### config.mk
export PLATFORM = ihp-sg13g2
export DESIGN_NAME = stream_fifo_rr_arbiter
export DESIGN_NICKNAME = d
export VERILOG_FILES = /design/src/rtl/stream_fifo_rr_arbiter.sv
export SDC_FILE = /design/constraint.sdc
export NUM_CORES = 1
export LEC_CHECK = 0
export BUFFER_PORTS_ARGS = -buffer_cell sg13g2_buf_4
export CORE_MARGIN = 17
export CORE_UTILIZATION = 50
export CTS_CLUSTER_SIZE = 4
export DETAILED_ROUTE_END_ITERATION = 12
export GPL_TIMING_DRIVEN = 1
export HOLD_SLACK_MARGIN = 0.02
export PLACE_DENSITY = 0.76
export SYNTH_ARGS = -nofsm -noshare
export SYNTH_HDL_FRONTEND = slang
export SYNTH_SLANG_ARGS = --single-unit
### constraint.sdc
create_clock -name clk_i -period 1.35 [get_ports clk_i]
set_clock_uncertainty 0.05 [all_clocks]
set_input_delay 0.135 -clock clk_i [delete_from_list [all_inputs] [get_ports clk_i]]
set_output_delay 0.135 -clock clk_i [all_outputs]
set_load 0.05 [all_outputs]
### src/rtl/stream_fifo_rr_arbiter.sv
// stream_fifo_rr_arbiter: N_INP valid/ready input streams, each buffered in its
// own FIFO, merged onto one output stream by a round-robin arbiter with lock-in.
// Once a grant is shown with the sink stalled, that grant is held until it is
// accepted, so the output never changes under a pending transfer.
module stream_fifo_rr_arbiter #(
    parameter int N_INP        = 2,
    parameter int DATA_WIDTH   = 32,
    parameter int DEPTH        = 2,
    parameter int FALL_THROUGH = 0,
    localparam int IDX_W       = (N_INP > 1) ? $clog2(N_INP) : 1,
    localparam int FILL_W      = $clog2(DEPTH + 1),
    localparam int PTR_W       = (DEPTH > 1) ? $clog2(DEPTH) : 1
) (
    input  logic                        clk_i,
    input  logic                        rst_i,
    input  logic                        flush_i,
    input  logic [N_INP-1:0]            in_valid_i,
    output logic [N_INP-1:0]            in_ready_o,
    input  logic [N_INP*DATA_WIDTH-1:0] in_data_i,
    output logic                        out_valid_o,
    input  logic                        out_ready_i,
    output logic [DATA_WIDTH-1:0]       out_data_o,
    output logic [IDX_W-1:0]            out_idx_o,
    output logic [N_INP*FILL_W-1:0]     fill_o
);

    localparam bit FT = (FALL_THROUGH != 0);

    logic [N_INP-1:0]      cand;
    logic [N_INP-1:0]      push;
    logic [N_INP-1:0]      pop;
    logic [DATA_WIDTH-1:0] head [N_INP];

    logic                  grant_valid;
    logic [IDX_W-1:0]      grant_idx;
    logic                  handshake;

    logic [IDX_W-1:0]      rr_q, rr_d;
    logic                  lock_q, lock_d;
    logic [IDX_W-1:0]      lock_idx_q, lock_idx_d;

    int                    scan_int;
    logic [IDX_W-1:0]      scan_idx;

    assign handshake = grant_valid & out_ready_i;

    // Pointer advance with wrap at DEPTH (DEPTH need not be a power of two).
    function automatic logic [PTR_W-1:0] ptr_inc(input logic [PTR_W-1:0] p);
        return (p == PTR_W'(DEPTH - 1)) ? '0 : p + 1'b1;
    endfunction

    genvar gi;
    generate
        for (gi = 0; gi < N_INP; gi++) begin : g_fifo
            logic [DATA_WIDTH-1:0] mem_q [DEPTH];
            logic [PTR_W-1:0]      rd_ptr_q;
            logic [PTR_W-1:0]      wr_ptr_q;
            logic [FILL_W-1:0]     cnt_q;
            logic                  empty;
            logic                  full;
            logic                  bypass;

            assign empty          = (cnt_q == '0);
            assign full           = (cnt_q == FILL_W'(DEPTH));
            assign in_ready_o[gi] = ~full;
            assign push[gi]       = in_valid_i[gi] & ~full;
            assign pop[gi]        = handshake & (grant_idx == IDX_W'(gi));
            // Push and pop on an empty fall-through FIFO: the word goes
            // straight to the output and is never written to storage.
            assign bypass         = FT & empty & push[gi] & pop[gi];
            assign cand[gi]       = ~empty | (FT & in_valid_i[gi]);
            assign head[gi]       = (FT && empty) ? in_data_i[gi*DATA_WIDTH +: DATA_WIDTH]
                                                  : mem_q[rd_ptr_q];
            assign fill_o[gi*FILL_W +: FILL_W] = cnt_q;

            // FIFO storage, pointers and occupancy; flush empties without touching storage.
            always_ff @(posedge clk_i) begin
                if (rst_i) begin
                    rd_ptr_q <= '0;
                    wr_ptr_q <= '0;
                    cnt_q    <= '0;
                    for (int e = 0; e < DEPTH; e++) begin
                        mem_q[e] <= '0;
                    end
                end else if (flush_i) begin
                    rd_ptr_q <= '0;
                    wr_ptr_q <= '0;
                    cnt_q    <= '0;
                end else if (!bypass) begin
                    if (push[gi]) begin
                        mem_q[wr_ptr_q] <= in_data_i[gi*DATA_WIDTH +: DATA_WIDTH];
                        wr_ptr_q        <= ptr_inc(wr_ptr_q);
                    end
                    if (pop[gi]) begin
                        rd_ptr_q <= ptr_inc(rd_ptr_q);
                    end
                    if (push[gi] && !pop[gi]) begin
                        cnt_q <= cnt_q + 1'b1;
                    end else if (!push[gi] && pop[gi]) begin
                        cnt_q <= cnt_q - 1'b1;
                    end
                end
            end
        end
    endgenerate

    // Grant selection: held index while locked, otherwise first candidate after rr_q.
    always_comb begin
        grant_valid = |cand;
        grant_idx   = '0;
        scan_int    = 0;
        scan_idx    = '0;
        if (lock_q) begin
            grant_idx = lock_idx_q;
        end else begin
            // Scan from farthest to nearest so the nearest candidate wins.
            for (int k = N_INP - 1; k >= 0; k--) begin
                scan_int = int'(rr_q) + 1 + k;
                if (scan_int >= N_INP) begin
                    scan_int = scan_int - N_INP;
                end
                scan_idx = IDX_W'(scan_int);
                if (cand[scan_idx]) begin
                    grant_idx = scan_idx;
                end
            end
        end
    end

    // Output stream: zeroed whenever nothing is valid.
    always_comb begin
        out_valid_o = grant_valid;
        out_idx_o   = grant_valid ? grant_idx : '0;
        out_data_o  = grant_valid ? head[grant_idx] : '0;
    end

    // Next round-robin pointer and lock state.
    always_comb begin
        rr_d       = rr_q;
        lock_d     = lock_q;
        lock_idx_d = lock_idx_q;
        if (handshake) begin
            rr_d   = grant_idx;
            lock_d = 1'b0;
        end else if (grant_valid) begin
            lock_d     = 1'b1;
            lock_idx_d = grant_idx;
        end
        if (flush_i) begin
            rr_d   = rr_q;
            lock_d = 1'b0;
        end
    end

    // Arbiter state registers; after reset input 0 has first priority.
    always_ff @(posedge clk_i) begin
        if (rst_i) begin
            rr_q       <= IDX_W'(N_INP - 1);
            lock_q     <= 1'b0;
            lock_idx_q <= '0;
        end else begin
            rr_q       <= rr_d;
            lock_q     <= lock_d;
            lock_idx_q <= lock_idx_d;
        end
    end

endmodule

### ihp-sg13g2_excerpts/config.mk
# From ihp-sg13g2/config.mk (excerpt)
# A value set with ?= is a default, which the design's own settings replace.
export DONT_USE_CELLS += \
sg13g2_lgcp_1 \
sg13g2_sighold \
sg13g2_slgcp_1 \
sg13g2_dfrbp_2
export MIN_ROUTING_LAYER    ?= Metal2
export MAX_ROUTING_LAYER    ?= Metal5
### ihp-sg13g2_excerpts/tech.lef
# From ihp-sg13g2/lef/sg13g2_tech.lef (excerpt)
LAYER Metal1
  TYPE ROUTING ;
  DIRECTION HORIZONTAL ;
  PITCH 0.42 ;
  WIDTH 0.16 ;
END Metal1
LAYER Metal2
  TYPE ROUTING ;
  DIRECTION VERTICAL ;
  PITCH 0.48 ;
  WIDTH 0.20 ;
END Metal2
LAYER Metal3
  TYPE ROUTING ;
  DIRECTION HORIZONTAL ;
  PITCH 0.42 ;
  WIDTH 0.20 ;
END Metal3
LAYER Metal4
  TYPE ROUTING ;
  DIRECTION VERTICAL ;
  PITCH 0.48 ;
  WIDTH 0.20 ;
END Metal4
LAYER Metal5
  TYPE ROUTING ;
  DIRECTION HORIZONTAL ;
  PITCH 0.42 ;
  WIDTH 0.20 ;
END Metal5
# From ihp-sg13g2/lef/sg13g2_stdcell.lef (excerpt)
SITE CoreSite
  CLASS CORE ;
  SIZE 0.48 BY 3.78 ;
END CoreSite
### ihp-sg13g2_excerpts/setRC.tcl
# From ihp-sg13g2/setRC.tcl (excerpt)
# Resistance in kohm and capacitance in pF, per um of wire. Final timing uses extracted values instead.
set_layer_rc -layer Metal2 -resistance 2.53519E-03 -capacitance 1.69121E-04
set_layer_rc -layer Metal3 -resistance 1.54329E-03 -capacitance 1.82832E-04
set_layer_rc -layer Metal4 -resistance 6.31424E-04 -capacitance 1.66454E-04
set_layer_rc -layer Metal5 -resistance 6.84051E-04 -capacitance 8.57431E-05
set_wire_rc -signal -resistance 2.07259E-03 -capacitance 1.73072E-04
set_wire_rc -clock -resistance 2.48603E-03 -capacitance 1.44812E-04
### ihp-sg13g2_excerpts/cells.lib
/* Parts of the Liberty data used for synthesis and timing (excerpt, values as in the source).
   Cells: for some kinds of gate, the type with the most total area after synthesis of run 1. It
   also covers part of the worst setup path after synthesis of run 1. Some of that path's arcs have
   their delay table, with only the index points near the path's slews and loads. Other cells,
   attributes and tables are omitted. */
/* ihp-sg13g2/lib/sg13g2_stdcell_typ_1p20V_25C.lib */
library (sg13g2_stdcell_typ_1p20V_25C) {
  delay_model : table_lookup;
  capacitive_load_unit (1,pf);
  leakage_power_unit : "1pW";
  time_unit : "1ns";
  voltage_unit : "1V";
  input_threshold_pct_fall : 50;
  input_threshold_pct_rise : 50;
  nom_temperature : 25;
  nom_voltage : 1.2;
  output_threshold_pct_fall : 50;
  output_threshold_pct_rise : 50;
  slew_lower_threshold_pct_fall : 20;
  slew_lower_threshold_pct_rise : 20;
  slew_upper_threshold_pct_fall : 80;
  slew_upper_threshold_pct_rise : 80;
  operating_conditions (sg13g2_stdcell_typ_1p20V_25C) {
    process : 1;
    temperature : 25;
    voltage : 1.2;
  }
  lu_table_template (TIMING_DELAY_7x7ds1) {
    variable_1 : input_net_transition;
    variable_2 : total_output_net_capacitance;
  }
  cell (sg13g2_a221oi_1) {
    area : 14.5152;
    cell_leakage_power : 157.856;
    pin (Y) {
      direction : "output";
      function : "!((A1*A2)+(B1*B2)+C1)";
    }
    pin (A1) {
      direction : "input";
      capacitance : 0.00296655;
    }
    pin (A2) {
      direction : "input";
      capacitance : 0.00300247;
    }
    pin (B1) {
      direction : "input";
      capacitance : 0.00292453;
    }
    pin (B2) {
      direction : "input";
      capacitance : 0.00302059;
    }
    pin (C1) {
      direction : "input";
      capacitance : 0.0028559;
    }
  }
  cell (sg13g2_buf_2) {
    area : 9.072;
    pin (X) {
      direction : "output";
      function : "A";
      timing () {
        related_pin : "A";
        timing_sense : positive_unate;
        timing_type : combinational;
        cell_rise (TIMING_DELAY_7x7ds1) {
          index_1 ("0.0186, 0.0966");
          index_2 ("0.001, 0.0468, 0.078");
          values ( \
            "0.0560683, 0.126202, 0.169967", \
            "0.0935084, 0.164723, 0.20844" \
          );
        }
      }
    }
    pin (A) {
      direction : "input";
      capacitance : 0.00261926;
    }
  }
  cell (sg13g2_buf_8) {
    area : 23.5872;
    pin (X) {
      direction : "output";
      function : "A";
      timing () {
        related_pin : "A";
        timing_sense : positive_unate;
        timing_type : combinational;
        cell_rise (TIMING_DELAY_7x7ds1) {
          index_1 ("0.174, 0.3294, 0.6408");
          index_2 ("0.001, 0.1872");
          values ( \
            "0.118276, 0.194256", \
            "0.153844, 0.234287", \
            "0.202884, 0.292883" \
          );
        }
      }
    }
    pin (A) {
      direction : "input";
      capacitance : 0.00856578;
    }
  }
  cell (sg13g2_dfrbpq_1) {
    area : 48.9888;
    cell_leakage_power : 510.516;
    pin (Q) {
      direction : "output";
      function : "IQ";
      timing () {
        related_pin : "CLK";
        timing_sense : non_unate;
        timing_type : rising_edge;
        cell_rise (TIMING_DELAY_7x7ds1) {
          index_1 ("0.0186, 0.0966");
          index_2 ("0.039, 0.0648");
          values ( \
            "0.264872, 0.336742", \
            "0.303134, 0.374646" \
          );
        }
      }
    }
    pin (CLK) {
      direction : "input";
      capacitance : 0.00276968;
    }
    pin (D) {
      direction : "input";
      capacitance : 0.00141962;
    }
    pin (RESET_B) {
      direction : "input";
      capacitance : 0.00508666;
    }
    ff (IQ,IQN) {
      clear : "RESET_B'";
      clocked_on : "CLK";
      next_state : "D";
    }
  }
  cell (sg13g2_mux2_1) {
    area : 18.144;
    cell_leakage_power : 246.339;
    pin (X) {
      direction : "output";
      function : "(!S*A0)+(S*A1)";
    }
    pin (A0) {
      direction : "input";
      capacitance : 0.00278055;
    }
    pin (A1) {
      direction : "input";
      capacitance : 0.00288461;
    }
    pin (S) {
      direction : "input";
      capacitance : 0.00505031;
    }
  }
  cell (sg13g2_nand2b_1) {
    area : 9.072;
    cell_leakage_power : 128.618;
    pin (Y) {
      direction : "output";
      function : "!(!A_N*B)";
    }
    pin (A_N) {
      direction : "input";
      capacitance : 0.00224218;
    }
    pin (B) {
      direction : "input";
      capacitance : 0.00302537;
    }
  }
  cell (sg13g2_nand3_1) {
    area : 9.072;
    pin (Y) {
      direction : "output";
      function : "!(A*B*C)";
      timing () {
        related_pin : "B";
        timing_sense : negative_unate;
        timing_type : combinational;
        cell_fall (TIMING_DELAY_7x7ds1) {
          index_1 ("0.0186, 0.0966");
          index_2 ("0.001, 0.0234, 0.039");
          values ( \
            "0.0533148, 0.188643, 0.281644", \
            "0.0793009, 0.223065, 0.316535" \
          );
        }
      }
    }
    pin (A) {
      direction : "input";
      capacitance : 0.00287977;
    }
    pin (B) {
      direction : "input";
      capacitance : 0.00300949;
    }
    pin (C) {
      direction : "input";
      capacitance : 0.00297917;
    }
  }
  cell (sg13g2_nor3_1) {
    area : 9.072;
    pin (Y) {
      direction : "output";
      function : "!(A+B+C)";
      timing () {
        related_pin : "C";
        timing_sense : negative_unate;
        timing_type : combinational;
        cell_rise (TIMING_DELAY_7x7ds1) {
          index_1 ("0.0186, 0.0966");
          index_2 ("0.039, 0.0648");
          values ( \
            "0.392517, 0.618077", \
            "0.42247, 0.648649" \
          );
        }
      }
    }
    pin (A) {
      direction : "input";
      capacitance : 0.00301098;
    }
    pin (B) {
      direction : "input";
      capacitance : 0.00302226;
    }
    pin (C) {
      direction : "input";
      capacitance : 0.00289876;
    }
  }
  cell (sg13g2_o21ai_1) {
    area : 9.072;
    cell_leakage_power : 126.64;
    pin (Y) {
      direction : "output";
      function : "!((A1+A2)*B1)";
    }
    pin (A1) {
      direction : "input";
      capacitance : 0.00337155;
    }
    pin (A2) {
      direction : "input";
      capacitance : 0.0033406;
    }
    pin (B1) {
      direction : "input";
      capacitance : 0.00320963;
    }
  }
  cell (sg13g2_or2_1) {
    area : 9.072;
    pin (X) {
      direction : "output";
      function : "(A+B)";
      timing () {
        related_pin : "B";
        timing_sense : positive_unate;
        timing_type : combinational;
        cell_rise (TIMING_DELAY_7x7ds1) {
          index_1 ("0.0186, 0.0966");
          index_2 ("0.001, 0.0234");
          values ( \
            "0.0521907, 0.117816", \
            "0.0863646, 0.152687" \
          );
        }
      }
    }
    pin (A) {
      direction : "input";
      capacitance : 0.00246875;
    }
    pin (B) {
      direction : "input";
      capacitance : 0.00229712;
    }
  }
}
* The excerpt's cells in the synthesized netlist of run 1
Cells by type:
- dfrbpq_1 | count 141, area of all instances 6907.4 um^2
- o21ai_1 | count 134, area of all instances 1215.6 um^2
- nand2b_1 | count 131, area of all instances 1188.4 um^2
- mux2_1 | count 33, area of all instances 598.8 um^2
- a221oi_1 | count 33, area of all instances 479.0 um^2
- nor3_1 | count 37, area of all instances 335.7 um^2
- buf_2 | count 34, area of all instances 308.4 um^2
- buf_8 | count 2, area of all instances 47.2 um^2
- nand3_1 | count 5, area of all instances 45.4 um^2
- or2_1 | count 3, area of all instances 27.2 um^2
- types not in the excerpt (16) | count 279, area of all instances 2258.9 um^2
- total | count 832, area of all instances 13412.0 um^2

* Worst setup path after synthesis of run 1, arc by arc
No wires, ideal clock.
Start of the path: kind reg2out, clock arrival at the launching flip-flop 0.0000 ns
Arc by arc:
- dfrbpq_1 | arc CLK -> Q, edges rise -> rise, input transition 0.0000 ns, output load 0.0587 pF, arc delay 0.3107 ns
- buf_8 | arc A -> X, edges rise -> rise, input transition 0.2446 ns, output load 0.0216 pF, arc delay 0.1430 ns
- or2_1 | arc B -> X, edges rise -> rise, input transition 0.0349 ns, output load 0.0114 pF, arc delay 0.0899 ns
- nand3_1 | arc B -> Y, edges rise -> fall, input transition 0.0619 ns, output load 0.0054 pF, arc delay 0.0954 ns
- nand2_1 | arc A -> Y, edges fall -> rise, input transition 0.0756 ns, output load 0.0027 pF, arc delay 0.0440 ns
- buf_2 | arc A -> X, edges rise -> rise, input transition 0.0358 ns, output load 0.0200 pF, arc delay 0.0936 ns
- buf_2 | arc A -> X, edges rise -> rise, input transition 0.0525 ns, output load 0.0301 pF, arc delay 0.1172 ns
- nor2_1 | arc A -> Y, edges rise -> fall, input transition 0.0723 ns, output load 0.0028 pF, arc delay 0.0486 ns
- nor3_1 | arc C -> Y, edges fall -> rise, input transition 0.0304 ns, output load 0.0500 pF, arc delay 0.4933 ns
End of the path: data arrival time 1.4357 ns, data required time 1.1650 ns, slack -0.2707 ns

==> flow_summary.json, run 1 <==
{
  "clk-insertion-delay-late_ns": 0.37,
  "clkSlewWorstSetupHoldPaths_ns": 0.03,
  "tapCellCount": 0,
  "port_buffers": 109,
  "crit_path_max_incr_delay_ns": 0.21,
  "end_kind": "primary output",
  "vias_per_cell": 5.33,
  "synthCells": 832,
  "htree_num_levels": 5,
  "drt_wl_total_mm": 30.6,
  "post-route-min-period_ns": 1.71,
  "drc": 0,
  "pre_cts_slack_ns": 0.00984,
  "crit_chain": "o21ai_1 -> nand3_1 -> buf_1 -> buf_4 -> buf_8 -> a221oi_1 -> nor3_2 -> buf_8",
  "fin_cells": 1286,
  "synthesis.area_sq_um": 13400,
  "coreArea_sq_um": 25900,
  "hold_class": "flop to flop",
  "fin_crit_sh": 1.27,
  "yosysWarnings": 1,
  "grt_overflow": 0,
  "synth_area_leaders": "dfrbpq_1, o21ai_1, nand2b_1",
  "worstSetupPathType": "flop to primary output",
  "diodes": 0,
  "clock-root-buffer": "buf_8",
  "power_frac_clock": 0.408,
  "crit_arrival_ns": 1.53,
  "maxCapViolations": 0,
  "drv_fanout": 1,
  "synth_compound_area_frac": 0.130,
  "p_leak_nw": 546,
  "vdd.ir_drop.worst_uv": 11000,
  "numCtsBuffers": 49,
  "ioPinCount": 110,
  "die_w_microns": 198,
  "switching_share": 0.186,
  "cts_max_path_buffers": 3,
  "fin_ws_ns": -0.362,
  "hold_viol": 0,
  "drive_above_1_share": 0.228,
  "synth_cell_types": 26,
  "placed_area_sq_um": 16900,
  "drtIter0Drc": 420,
  "synth_commonest_cells": "dfrbpq_1, o21ai_1, nand2_1, nand2b_1, nor2_1",
  "crit_top_cell": "buf_8",
  "violations": "fanout limit, setup timing",
  "status": "finished, violations left",
  "vias": 6860,
  "synth_flop_cell": "dfrbpq_1",
  "syn2layout_area_growth_pct": 52.7,
  "wire_per_inst_microns": 23.8,
  "dr.pass1.iters": 4,
  "synth_xor_area_frac": 0.00866,
  "grt_pass1_vias": 7144,
  "die_area_sq_um": 39100,
  "die_h_microns": 198,
  "synthMuxAreaShare": 0.0446,
  "critPathBufInv": 4,
  "dp_cells": 1132,
  "crit_slowest_cell": "a221oi_1",
  "synth_top_area_share": 0.515,
  "fin_area_sq_um": 20500,
  "ant_nets": 0,
  "slew_violations": 0,
  "post-dp-hpwl_mm": 21.9,
  "rows": 42,
  "power_frac_seq": 0.472,
  "rsz0062_at_grt": "true",
  "setup_tns_ns": -10.25,
  "synth_simple_gate_area_frac": 0.248,
  "crit_family": "buffers and inverters",
  "worstMarginPinSlew_ns": 0.263,
  "fin_util": 0.791,
  "antenna_found_initial": 0,
  "r2r_slack_ns": -0.04,
  "grt_pass1_wl_mm": 47.1,
  "fmax_mhz": 584,
  "grt_use_total": 0.104,
  "p_switching_mw": 2.32,
  "synth_comb_area_leader": "simple AND/OR/NAND/NOR gates",
  "synth_most_common_cell": "dfrbpq_1",
  "yosysTopAreaCell": "dfrbpq_1",
  "place_congestion": 0.486,
  "powerDensity_nw_per_um2": 611,
  "worstPathMaxFanout": 7,
  "p_int_mw": 10.2,
  "clkSinkCount": 141,
  "slew_headroom": 0.895,
  "grt_max_degree": 17,
  "startpoint_type": "flop",
  "final_nets": 1344,
  "seq_area_frac_synth": 0.515,
  "ys_seq_elements": 141,
  "start_util": 0.518,
  "combPwrFrac": 0.121,
  "cts_tree": "built",
  "syn_avg_cell_area_sq_um": 16.1,
  "setup_viol": 36,
  "cp.required_ns": 1.16
}
[metrics by stage]
stage	hold WS, ns	power [mW]
finish	0.244	12.5
global route	0.244	12.9
CTS	0.238	12.5
detailed placement	0.241	7.08
global placement	0.236	7.07
floorplan	0.181	6.64
[tightest hold or removal path, delay by kind of cell (launching register included)]
family | cells | cell delay [ns]
simple gates | 1 | 0.04
compound gates | 1 | 0.05
flops | 1 | 0.17
[layout by cell type, fill, tap and decap left out, types with 7 or more instances in the layout]
master,instances
a221oi_1,33
buf_1,77
buf_16,18
buf_2,29
buf_4,82
buf_8,101
dfrbpq_1,137
dlygate4sd3_1,69
inv_1,17
mux2_1,33
nand2_1,129
nand2b_1,130
nor2_1,33
nor2_2,12
nor2b_1,32
nor3_2,38
o21ai_1,134
tiehi,141
xnor2_1,7
[flip-flops by register name, summed over array words and instances, names as in the netlist, named ones only]
register / flops
rr_q: 1
g_fifo.cnt_q: 4
g_fifo.wr_ptr_q: 2
lock_idx_q: 1
lock_q: 1
g_fifo.rd_ptr_q: 2
g_fifo.mem_q: 128
[cell type report]
class	count	area, sq um
fill	979	5430
clock buffer	50	1510
clock inverter	13	70.8
timing repair buffer	326	4830
multi-input combinational	610	6100
sequential	141	6910
tie	141	1020
inverter	5	39.9
[power groups by stage]
stage | Clock [mW] | Combinational, mW | Sequential (mW)
final | 5.10 | 1.51 | 5.91
after global routing | 5.37 | 1.61 | 5.91
after CTS | 5.13 | 1.44 | 5.90
after detailed placement | 0 | 1.13 | 5.95
after global placement | 0 | 1.12 | 5.94
after floorplan | 0 | 0.708 | 5.94
[cell families (layout without fill, tap and decap cells)]
logic type             count (synthesis)  in the layout
AND/OR/NAND/NOR                      397            397
AO/OA/AOI/OAI                        172            172
flip-flops                           141            141
buffers and inverters                 80            394
multiplexers                          33             33
XOR/XNOR                               8              8
other                                  1            141
[path summary, 6_finish.rpt]
| path | start | endpoint | depth (start not counted) |
|---|---|---|---|
| max | g_fifo[0].cnt_q[1] | out_data_o[30] | 8 |
| min | g_fifo[0].mem_q[1][26] | g_fifo[0].mem_q[1][26] | 2 |
| min reg2reg | g_fifo[0].mem_q[1][26] | g_fifo[0].mem_q[1][26] | 2 |
| max reg2reg | g_fifo[1].cnt_q[1] | g_fifo[0].cnt_q[1] | 11 |
[routing by layer]
| layer | routed length [microns] | track usage | up-vias | share of wire |
|---|---|---|---|---|
| Metal1 | - | - | 3677 | - |
| Metal2 | 16600 | 0.263 | 3019 | 0.54 |
| Metal3 | 12900 | 0.162 | 162 | 0.42 |
| Metal4 | 1120 | 0.00430 | 2 | 0.037 |
| Metal5 | 1 | 0 | - | 0.000033 |
[what timing repair did]
item	4_1_cts	5_1_grt
endpoints found under the hold margin	133	0
setup buffers	21	10
setup endpoints to repair	33	107
pin swaps	44	32
gates resized for setup	75	27
hold buffers	69	0
Power figures use the tool's default switching activity.
==> run 2, diff against run 1 <==
- ABC_AREA: unset -> 1
- PLACE_DENSITY: 0.76 -> 0.77
==> run 2 against run 1 <==
Effect of this change: the run still ends with fanout limit, setup timing unresolved; worst setup slack gained 0.18 ns; register-to-register slack better by 0.16 ns; count of clock-buffer cells in the layout fell by 1; non-clock buffer count down 51; clock power shrank 1%; wire length down 10%; final cell count down 5.5%; global-route usage shrank 0.35 points; sequential share of layout area rose by 3.0 points; largest power group unchanged.
==> flow_summary.json, run 2 <==
{
  "fillers": 1008,
  "vias_per_cell": 5.21,
  "combPwrFrac": 0.101,
  "fmax_mhz": 653,
  "ant_nets": 0,
  "r2r_slack_ns": 0.12,
  "syn_avg_cell_area_sq_um": 16.1,
  "reg_top3": "g_fifo.mem_q (128), g_fifo.cnt_q (4)",
  "crit_top_cell": "nand2_2",
  "synth_flop_cell": "dfrbpq_1",
  "setup_tns_ns": -4.64,
  "synth_area_leaders": "dfrbpq_1, o21ai_1, nand2_1",
  "clkSlewWorstSetupHoldPaths_ns": 0.03,
  "crit_family": "buffers and inverters",
  "cts_max_path_buffers": 3,
  "die_w_microns": 193,
  "slew_violations": 0,
  "tapCellCount": 0,
  "clock-root-buffer": "buf_8",
  "grt_use_total": 0.101,
  "vias": 6331,
  "powerDensity_nw_per_um2": 645,
  "slew_headroom": 0.922,
  "seq_area_frac_synth": 0.544,
  "rows": 41,
  "fin_ws_ns": -0.182,
  "setup_viol": 32,
  "r2r_cells": 9,
  "wire_per_inst_microns": 22.7,
  "drive_above_1_share": 0.230,
  "post-route-min-period_ns": 1.53,
  "largest_register": "g_fifo.mem_q",
  "mostFrequentLayoutCells": "tiehi, nand2_1, dfrbpq_1",
  "antenna_found_initial": 0,
  "synth_commonest_cells": "dfrbpq_1, nand2_1, o21ai_1, a21oi_1, inv_1",
  "crit_path_end": "out_data_o[3]",
  "dp_cells": 1074,
  "grt_pass1_wl_mm": 42.9,
  "p_leak_nw": 543,
  "synth_cell_types": 23,
  "pre_cts_slack_ns": 0.0810,
  "coreArea_sq_um": 24600,
  "grt_pass1_vias": 6529,
  "drt_wl_total_mm": 27.5,
  "cts_tree": "built",
  "post-dp-hpwl_mm": 20.2,
  "critPathBufInv": 4,
  "rsz0062_at_grt": "true",
  "synthCells": 788,
  "fin_crit_sh": 1.13,
  "worstSetupPathType": "flop to primary output",
  "numCtsBuffers": 49,
  "r2r-start": "g_fifo[0].cnt_q[1]",
  "dr.pass1.iters": 5,
  "clk-insertion-delay-late_ns": 0.37,
  "die_area_sq_um": 37400,
  "p_int_mw": 9.98,
  "crit_slowest_cell": "dfrbpq_2",
  "power_frac_seq": 0.485,
  "worstPathMaxFanout": 8,
  "yosysWarnings": 1,
  "ys_seq_elements": 141,
  "worstMarginPinSlew_ns": 0.196,
  "critPathLaunch": "g_fifo[0].cnt_q[0]",
  "fin_util": 0.765,
  "cp.depth": 10,
  "clkSinkCount": 141,
  "syn2layout_area_growth_pct": 48.4,
  "crit_path_max_incr_delay_ns": 0.21,
  "crit_chain": "inv_4 -> nand2_2 -> nand2_2 -> nand2_2 -> nand2_2 -> buf_8 -> buf_8 -> a21o_1 -> a21oi_2 -> buf_8",
  "multiInputGateArea_sq_um": 4820,
  "p_switching_mw": 2.18,
  "final_nets": 1274,
  "seqCellArea_sq_um": 6910,
  "hold_viol": 0,
  "cp.required_ns": 1.16,
  "startpoint_type": "flop",
  "violations": "fanout limit, setup timing",
  "hold_class": "primary input to flop",
  "r2r-end": "g_fifo[0].mem_q[0][22]",
  "yosysTopAreaCell": "dfrbpq_1",
  "grt_overflow": 0,
  "htree_num_levels": 5,
  "drc": 0,
  "place_congestion": 0.492,
  "drtIter0Drc": 327,
  "end_kind": "primary output",
  "start_util": 0.515,
  "die_h_microns": 193,
  "maxCapViolations": 0,
  "ioPinCount": 110,
  "p_total_mw": 12.2,
  "status": "finished, violations left",
  "port_buffers": 109,
  "fin_cells": 1215,
  "vdd.ir_drop.worst_uv": 8610,
  "synthesis.area_sq_um": 12700,
  "synth_top_area_share": 0.544,
  "layout_commonest_cell": "tiehi",
  "grt_max_degree": 17,
  "drv_fanout": 1,
  "largest_reg_flops": 128,
  "diodes": 0,
  "switching_share": 0.179,
  "crit_arrival_ns": 1.35,
  "power_frac_clock": 0.414
}
## run 2: worst min-delay path by stage
stage	cells after the start	startpoint	endpoint	slack [ns]
final	4	in_valid_i[1]	g_fifo[1].wr_ptr_q	0.06
after floorplan	1	flush_i	rr_q	0.17
after global routing	5	in_valid_i[1]	g_fifo[1].mem_q[1][11]	0.09
after CTS	4	in_valid_i[1]	g_fifo[1].wr_ptr_q	0.05
after detailed placement	2	g_fifo[1].mem_q[0][10]	g_fifo[1].mem_q[0][10]	0.23
after global placement	2	g_fifo[1].mem_q[0][12]	g_fifo[1].mem_q[0][12]	0.22
## run 2: per-layer routing
metal	wire length, microns	global-route usage	vias up
Metal5	12	0	-
Metal2	15600	0.269	2783
Metal4	970	0.00131	3
Metal3	10900	0.147	158
Metal1	-	-	3387
## run 2: cell type report
class,instances,area share
clock buffers,49,0.0799
clock inverters,13,0.00376
inverters,78,0.0237
multi-input cells,518,0.256
flip-flops and latches,141,0.367
tie cells,141,0.0543
repair buffers,275,0.215
## run 2: power groups by stage
| stage | sequential (mW) | combinational (mW) | clock [mW] |
|---|---|---|---|
| floorplan | 5.92 | 0.605 | 0 |
| global placement | 5.93 | 0.950 | 0 |
| finish | 5.89 | 1.23 | 5.03 |
| detailed placement | 5.93 | 0.960 | 0 |
| CTS | 5.89 | 1.19 | 5.06 |
| global route | 5.90 | 1.32 | 5.26 |
## run 2: kinds of logic after synthesis
family	Yosys count	share of synthesized area
other	1	0.000572
AND/OR/NAND/NOR	246	0.156
buffers and inverters	128	0.0938
flip-flops	141	0.544
XOR/XNOR	2	0.00229
AO/OA/AOI/OAI	270	0.203
## run 2: worst min-delay path: stages
cell and delay, ns:
buf_4 0.06, nand2_1 0.07, inv_2 0.06, o21ai_1 0.09
## run 2: timing repair
item / 4_1_cts / 5_1_grt
hold buffers: 67 / 0
setup buffers: 4 / 8
resized for setup: 65 / 13
setup endpoints to repair: 33 / 52
pin swaps: 4 / 4
gates cloned: 0 / 0
hold endpoints to repair: 139 / 0
## run 2: through the flow
| stage | area [sq um] | hold WS, ns |
|---|---|---|
| floorplan | 13900 | 0.167 |
| global placement | 15600 | 0.225 |
| detailed placement | 15600 | 0.228 |
| CTS | 18700 | 0.0453 |
| global route | 18800 | 0.0909 |
| finish | 18800 | 0.0595 |
==> run 3, diff against run 2 <==
- ABC_AREA: 1 -> unset
- PLACE_DENSITY: 0.77 -> 0.75
==> run 3 against run 2 <==
Effect of this change: the flow still finishes with violations (fanout limit, setup timing); final cell count rose by 5.8%; wire length increased by 11%; total power increased by 3.0%; worst setup slack got worse by 0.17 ns; clock power barely moved; register-to-register slack lost 0.09 ns; count of clock-buffer cells in the layout unchanged; global-route usage up 0.51 points; largest power group unchanged.
==> flow_summary.json, run 3 (synthesis results as in run 1) <==
{
  "mostFrequentLayoutCells": "tiehi, dfrbpq_1, o21ai_1",
  "critPathBufInv": 3,
  "clk-insertion-delay-late_ns": 0.37,
  "coreArea_sq_um": 25900,
  "clkSlewWorstSetupHoldPaths_ns": 0.02,
  "setup_viol": 33,
  "crit_chain": "o21ai_1 -> nand3_1 -> buf_2 -> buf_8 -> a221oi_1 -> nor3_2 -> buf_8",
  "die_area_sq_um": 39100,
  "metal3_length_mm": 13.1,
  "drive_above_1_share": 0.237,
  "r2r-end": "g_fifo[0].cnt_q[1]",
  "drtIter0Drc": 370,
  "cp.required_ns": 1.16,
  "startpoint_type": "flop",
  "holdCritStartpoint": "rst_i",
  "switching_share": 0.183,
  "drv_fanout": 1,
  "final_nets": 1344,
  "crit_top_cell": "buf_8",
  "ioPinCount": 110,
  "place_congestion": 0.494,
  "crit_slowest_cell": "a221oi_1",
  "maxCapViolations": 0,
  "hold_class": "primary input to flop",
  "p_leak_nw": 540,
  "numCtsBuffers": 49,
  "ant_nets": 0,
  "post-route-min-period_ns": 1.70,
  "clock-root-buffer": "buf_8",
  "drc": 0,
  "vdd.ir_drop.worst_uv": 5970,
  "start_util": 0.518,
  "worstMarginPinSlew_ns": 0.228,
  "rows": 42,
  "p_switching_mw": 2.30,
  "cp.depth": 7,
  "setup_tns_ns": -9.44,
  "status": "finished, violations left",
  "vias": 7023,
  "crit_path_end": "out_data_o[9]",
  "r2r_slack_ns": 0.03,
  "die_h_microns": 198,
  "worstPathMaxFanout": 6,
  "port_buffers": 109,
  "end_kind": "primary output",
  "fmax_mhz": 589,
  "tapCellCount": 0,
  "crit_path_max_incr_delay_ns": 0.20,
  "largest_reg_flops": 128,
  "largest_register": "g_fifo.mem_q",
  "highest_layer": "Metal4",
  "htree_num_levels": 5,
  "metal2_length_mm": 16.1,
  "dr.pass1.iters": 5,
  "combPwrFrac": 0.125,
  "r2r_cells": 10,
  "slew_headroom": 0.909,
  "p_total_mw": 12.5,
  "diodes": 0,
  "crit_family": "buffers and inverters",
  "post-dp-hpwl_mm": 22.3,
  "grt_overflow": 0,
  "grt_pass1_vias": 7358,
  "grt_max_degree": 17,
  "slew_violations": 0,
  "reg_top3": "g_fifo.mem_q (128), g_fifo.cnt_q (4)",
  "grt_use_total": 0.106,
  "rsz0062_at_grt": "true",
  "routed-wl-metal4_mm": 1.38,
  "layout_commonest_cell": "tiehi",
  "vias_per_cell": 5.47,
  "power_frac_seq": 0.472,
  "critPathLaunch": "g_fifo[0].cnt_q[1]",
  "cts_tree": "built",
  "p_int_mw": 10.2,
  "r2r-start": "g_fifo[1].cnt_q[0]",
  "wire_per_inst_microns": 23.8,
  "worstSetupPathType": "flop to primary output",
  "fin_ws_ns": -0.348,
  "powerDensity_nw_per_um2": 608,
  "clkSinkCount": 141,
  "violations": "fanout limit, setup timing",
  "pre_cts_slack_ns": -0.0568,
  "crit_arrival_ns": 1.51,
  "drt_wl_total_mm": 30.6,
  "syn2layout_area_growth_pct": 53.6,
  "hold_viol": 0,
  "cts_max_path_buffers": 3,
  "timing.hold.ws_ns": 0.121,
  "antenna_found_initial": 0,
  "die_w_microns": 198,
  "grt_pass1_wl_mm": 48.0,
  "power_frac_clock": 0.403,
  "fin_crit_sh": 1.26
}
==> run 3: changes by cell type in the layout (fill, tap and decap cells not counted), moves of 15 or more <==
cell,before,now
nor3_2,0,38
mux2_1,0,33
a21oi_2,40,1
a21o_1,32,0
nor2b_1,63,32
inv_1,83,17
a221oi_1,0,33
a21oi_1,63,4
buf_8,82,103
nand2b_1,0,130
buf_1,57,72
==> run 3: power by group through the flow <==
stage	registers (mW)	logic [mW]	clock network, mW
after CTS	5.90	1.50	5.08
after floorplan	5.94	0.708	0
after global placement	5.94	1.13	0
after detailed placement	5.95	1.15	0
final	5.90	1.56	5.05
after global routing	5.91	1.66	5.29
==> run 3: cell type report <==
cell class | count | area, sq um
multi-input combinational | 610 | 6120
tie | 141 | 1020
inverter | 5 | 39.9
fill | 993 | 5310
clock inverter | 13 | 70.8
timing repair buffer | 326 | 4920
clock buffer | 49 | 1500
sequential | 141 | 6910
==> run 3: through the flow <==
| step | util | cell area (sq um) | cells |
|---|---|---|---|
| final | 0.795 | 20600 | 1285 |
| after global routing | 0.795 | 20600 | 1285 |
| after detailed placement | 0.653 | 16900 | 1130 |
| after global placement | 0.653 | 16900 | 1128 |
| after floorplan | - | 14700 | 972 |
| after CTS | 0.788 | 20400 | 1285 |
==> run 3: worst min-delay path, delay by kind of cell <==
family | cells | cell delay [ns]
AO/OA/AOI/OAI | 1 | 0.05
AND/OR/NAND/NOR | 1 | 0.09
buffers and inverters | 2 | 0.23
==> run 3: how the worst min path moves through the flow <==
stage               depth (start not counted)  slack, ns                endpoint
detailed placement                          2       0.24  g_fifo[0].mem_q[1][24]
global route                                4       0.11  g_fifo[0].mem_q[1][26]
global placement                            2       0.24  g_fifo[0].mem_q[1][29]
CTS                                         4       0.07  g_fifo[1].mem_q[1][24]
finish                                      4       0.12  g_fifo[0].mem_q[1][24]
floorplan                                   2       0.18   g_fifo[0].mem_q[0][0]
==> run 3: per-layer routing <==
layer   up-vias  track usage
Metal1     3666            -
Metal5        -            0
Metal4        0      0.00238
Metal3      200        0.167
Metal2     3157        0.265
==> run 3: what timing repair did <==
item | 4_1_cts | 5_1_grt
hold endpoints to repair | 132 | 0
setup endpoints to repair | 39 | 111
resized for setup | 82 | 38
setup buffers | 26 | 19
hold buffers | 68 | 0
cloned | 0 | 0
pin swaps | 41 | 39
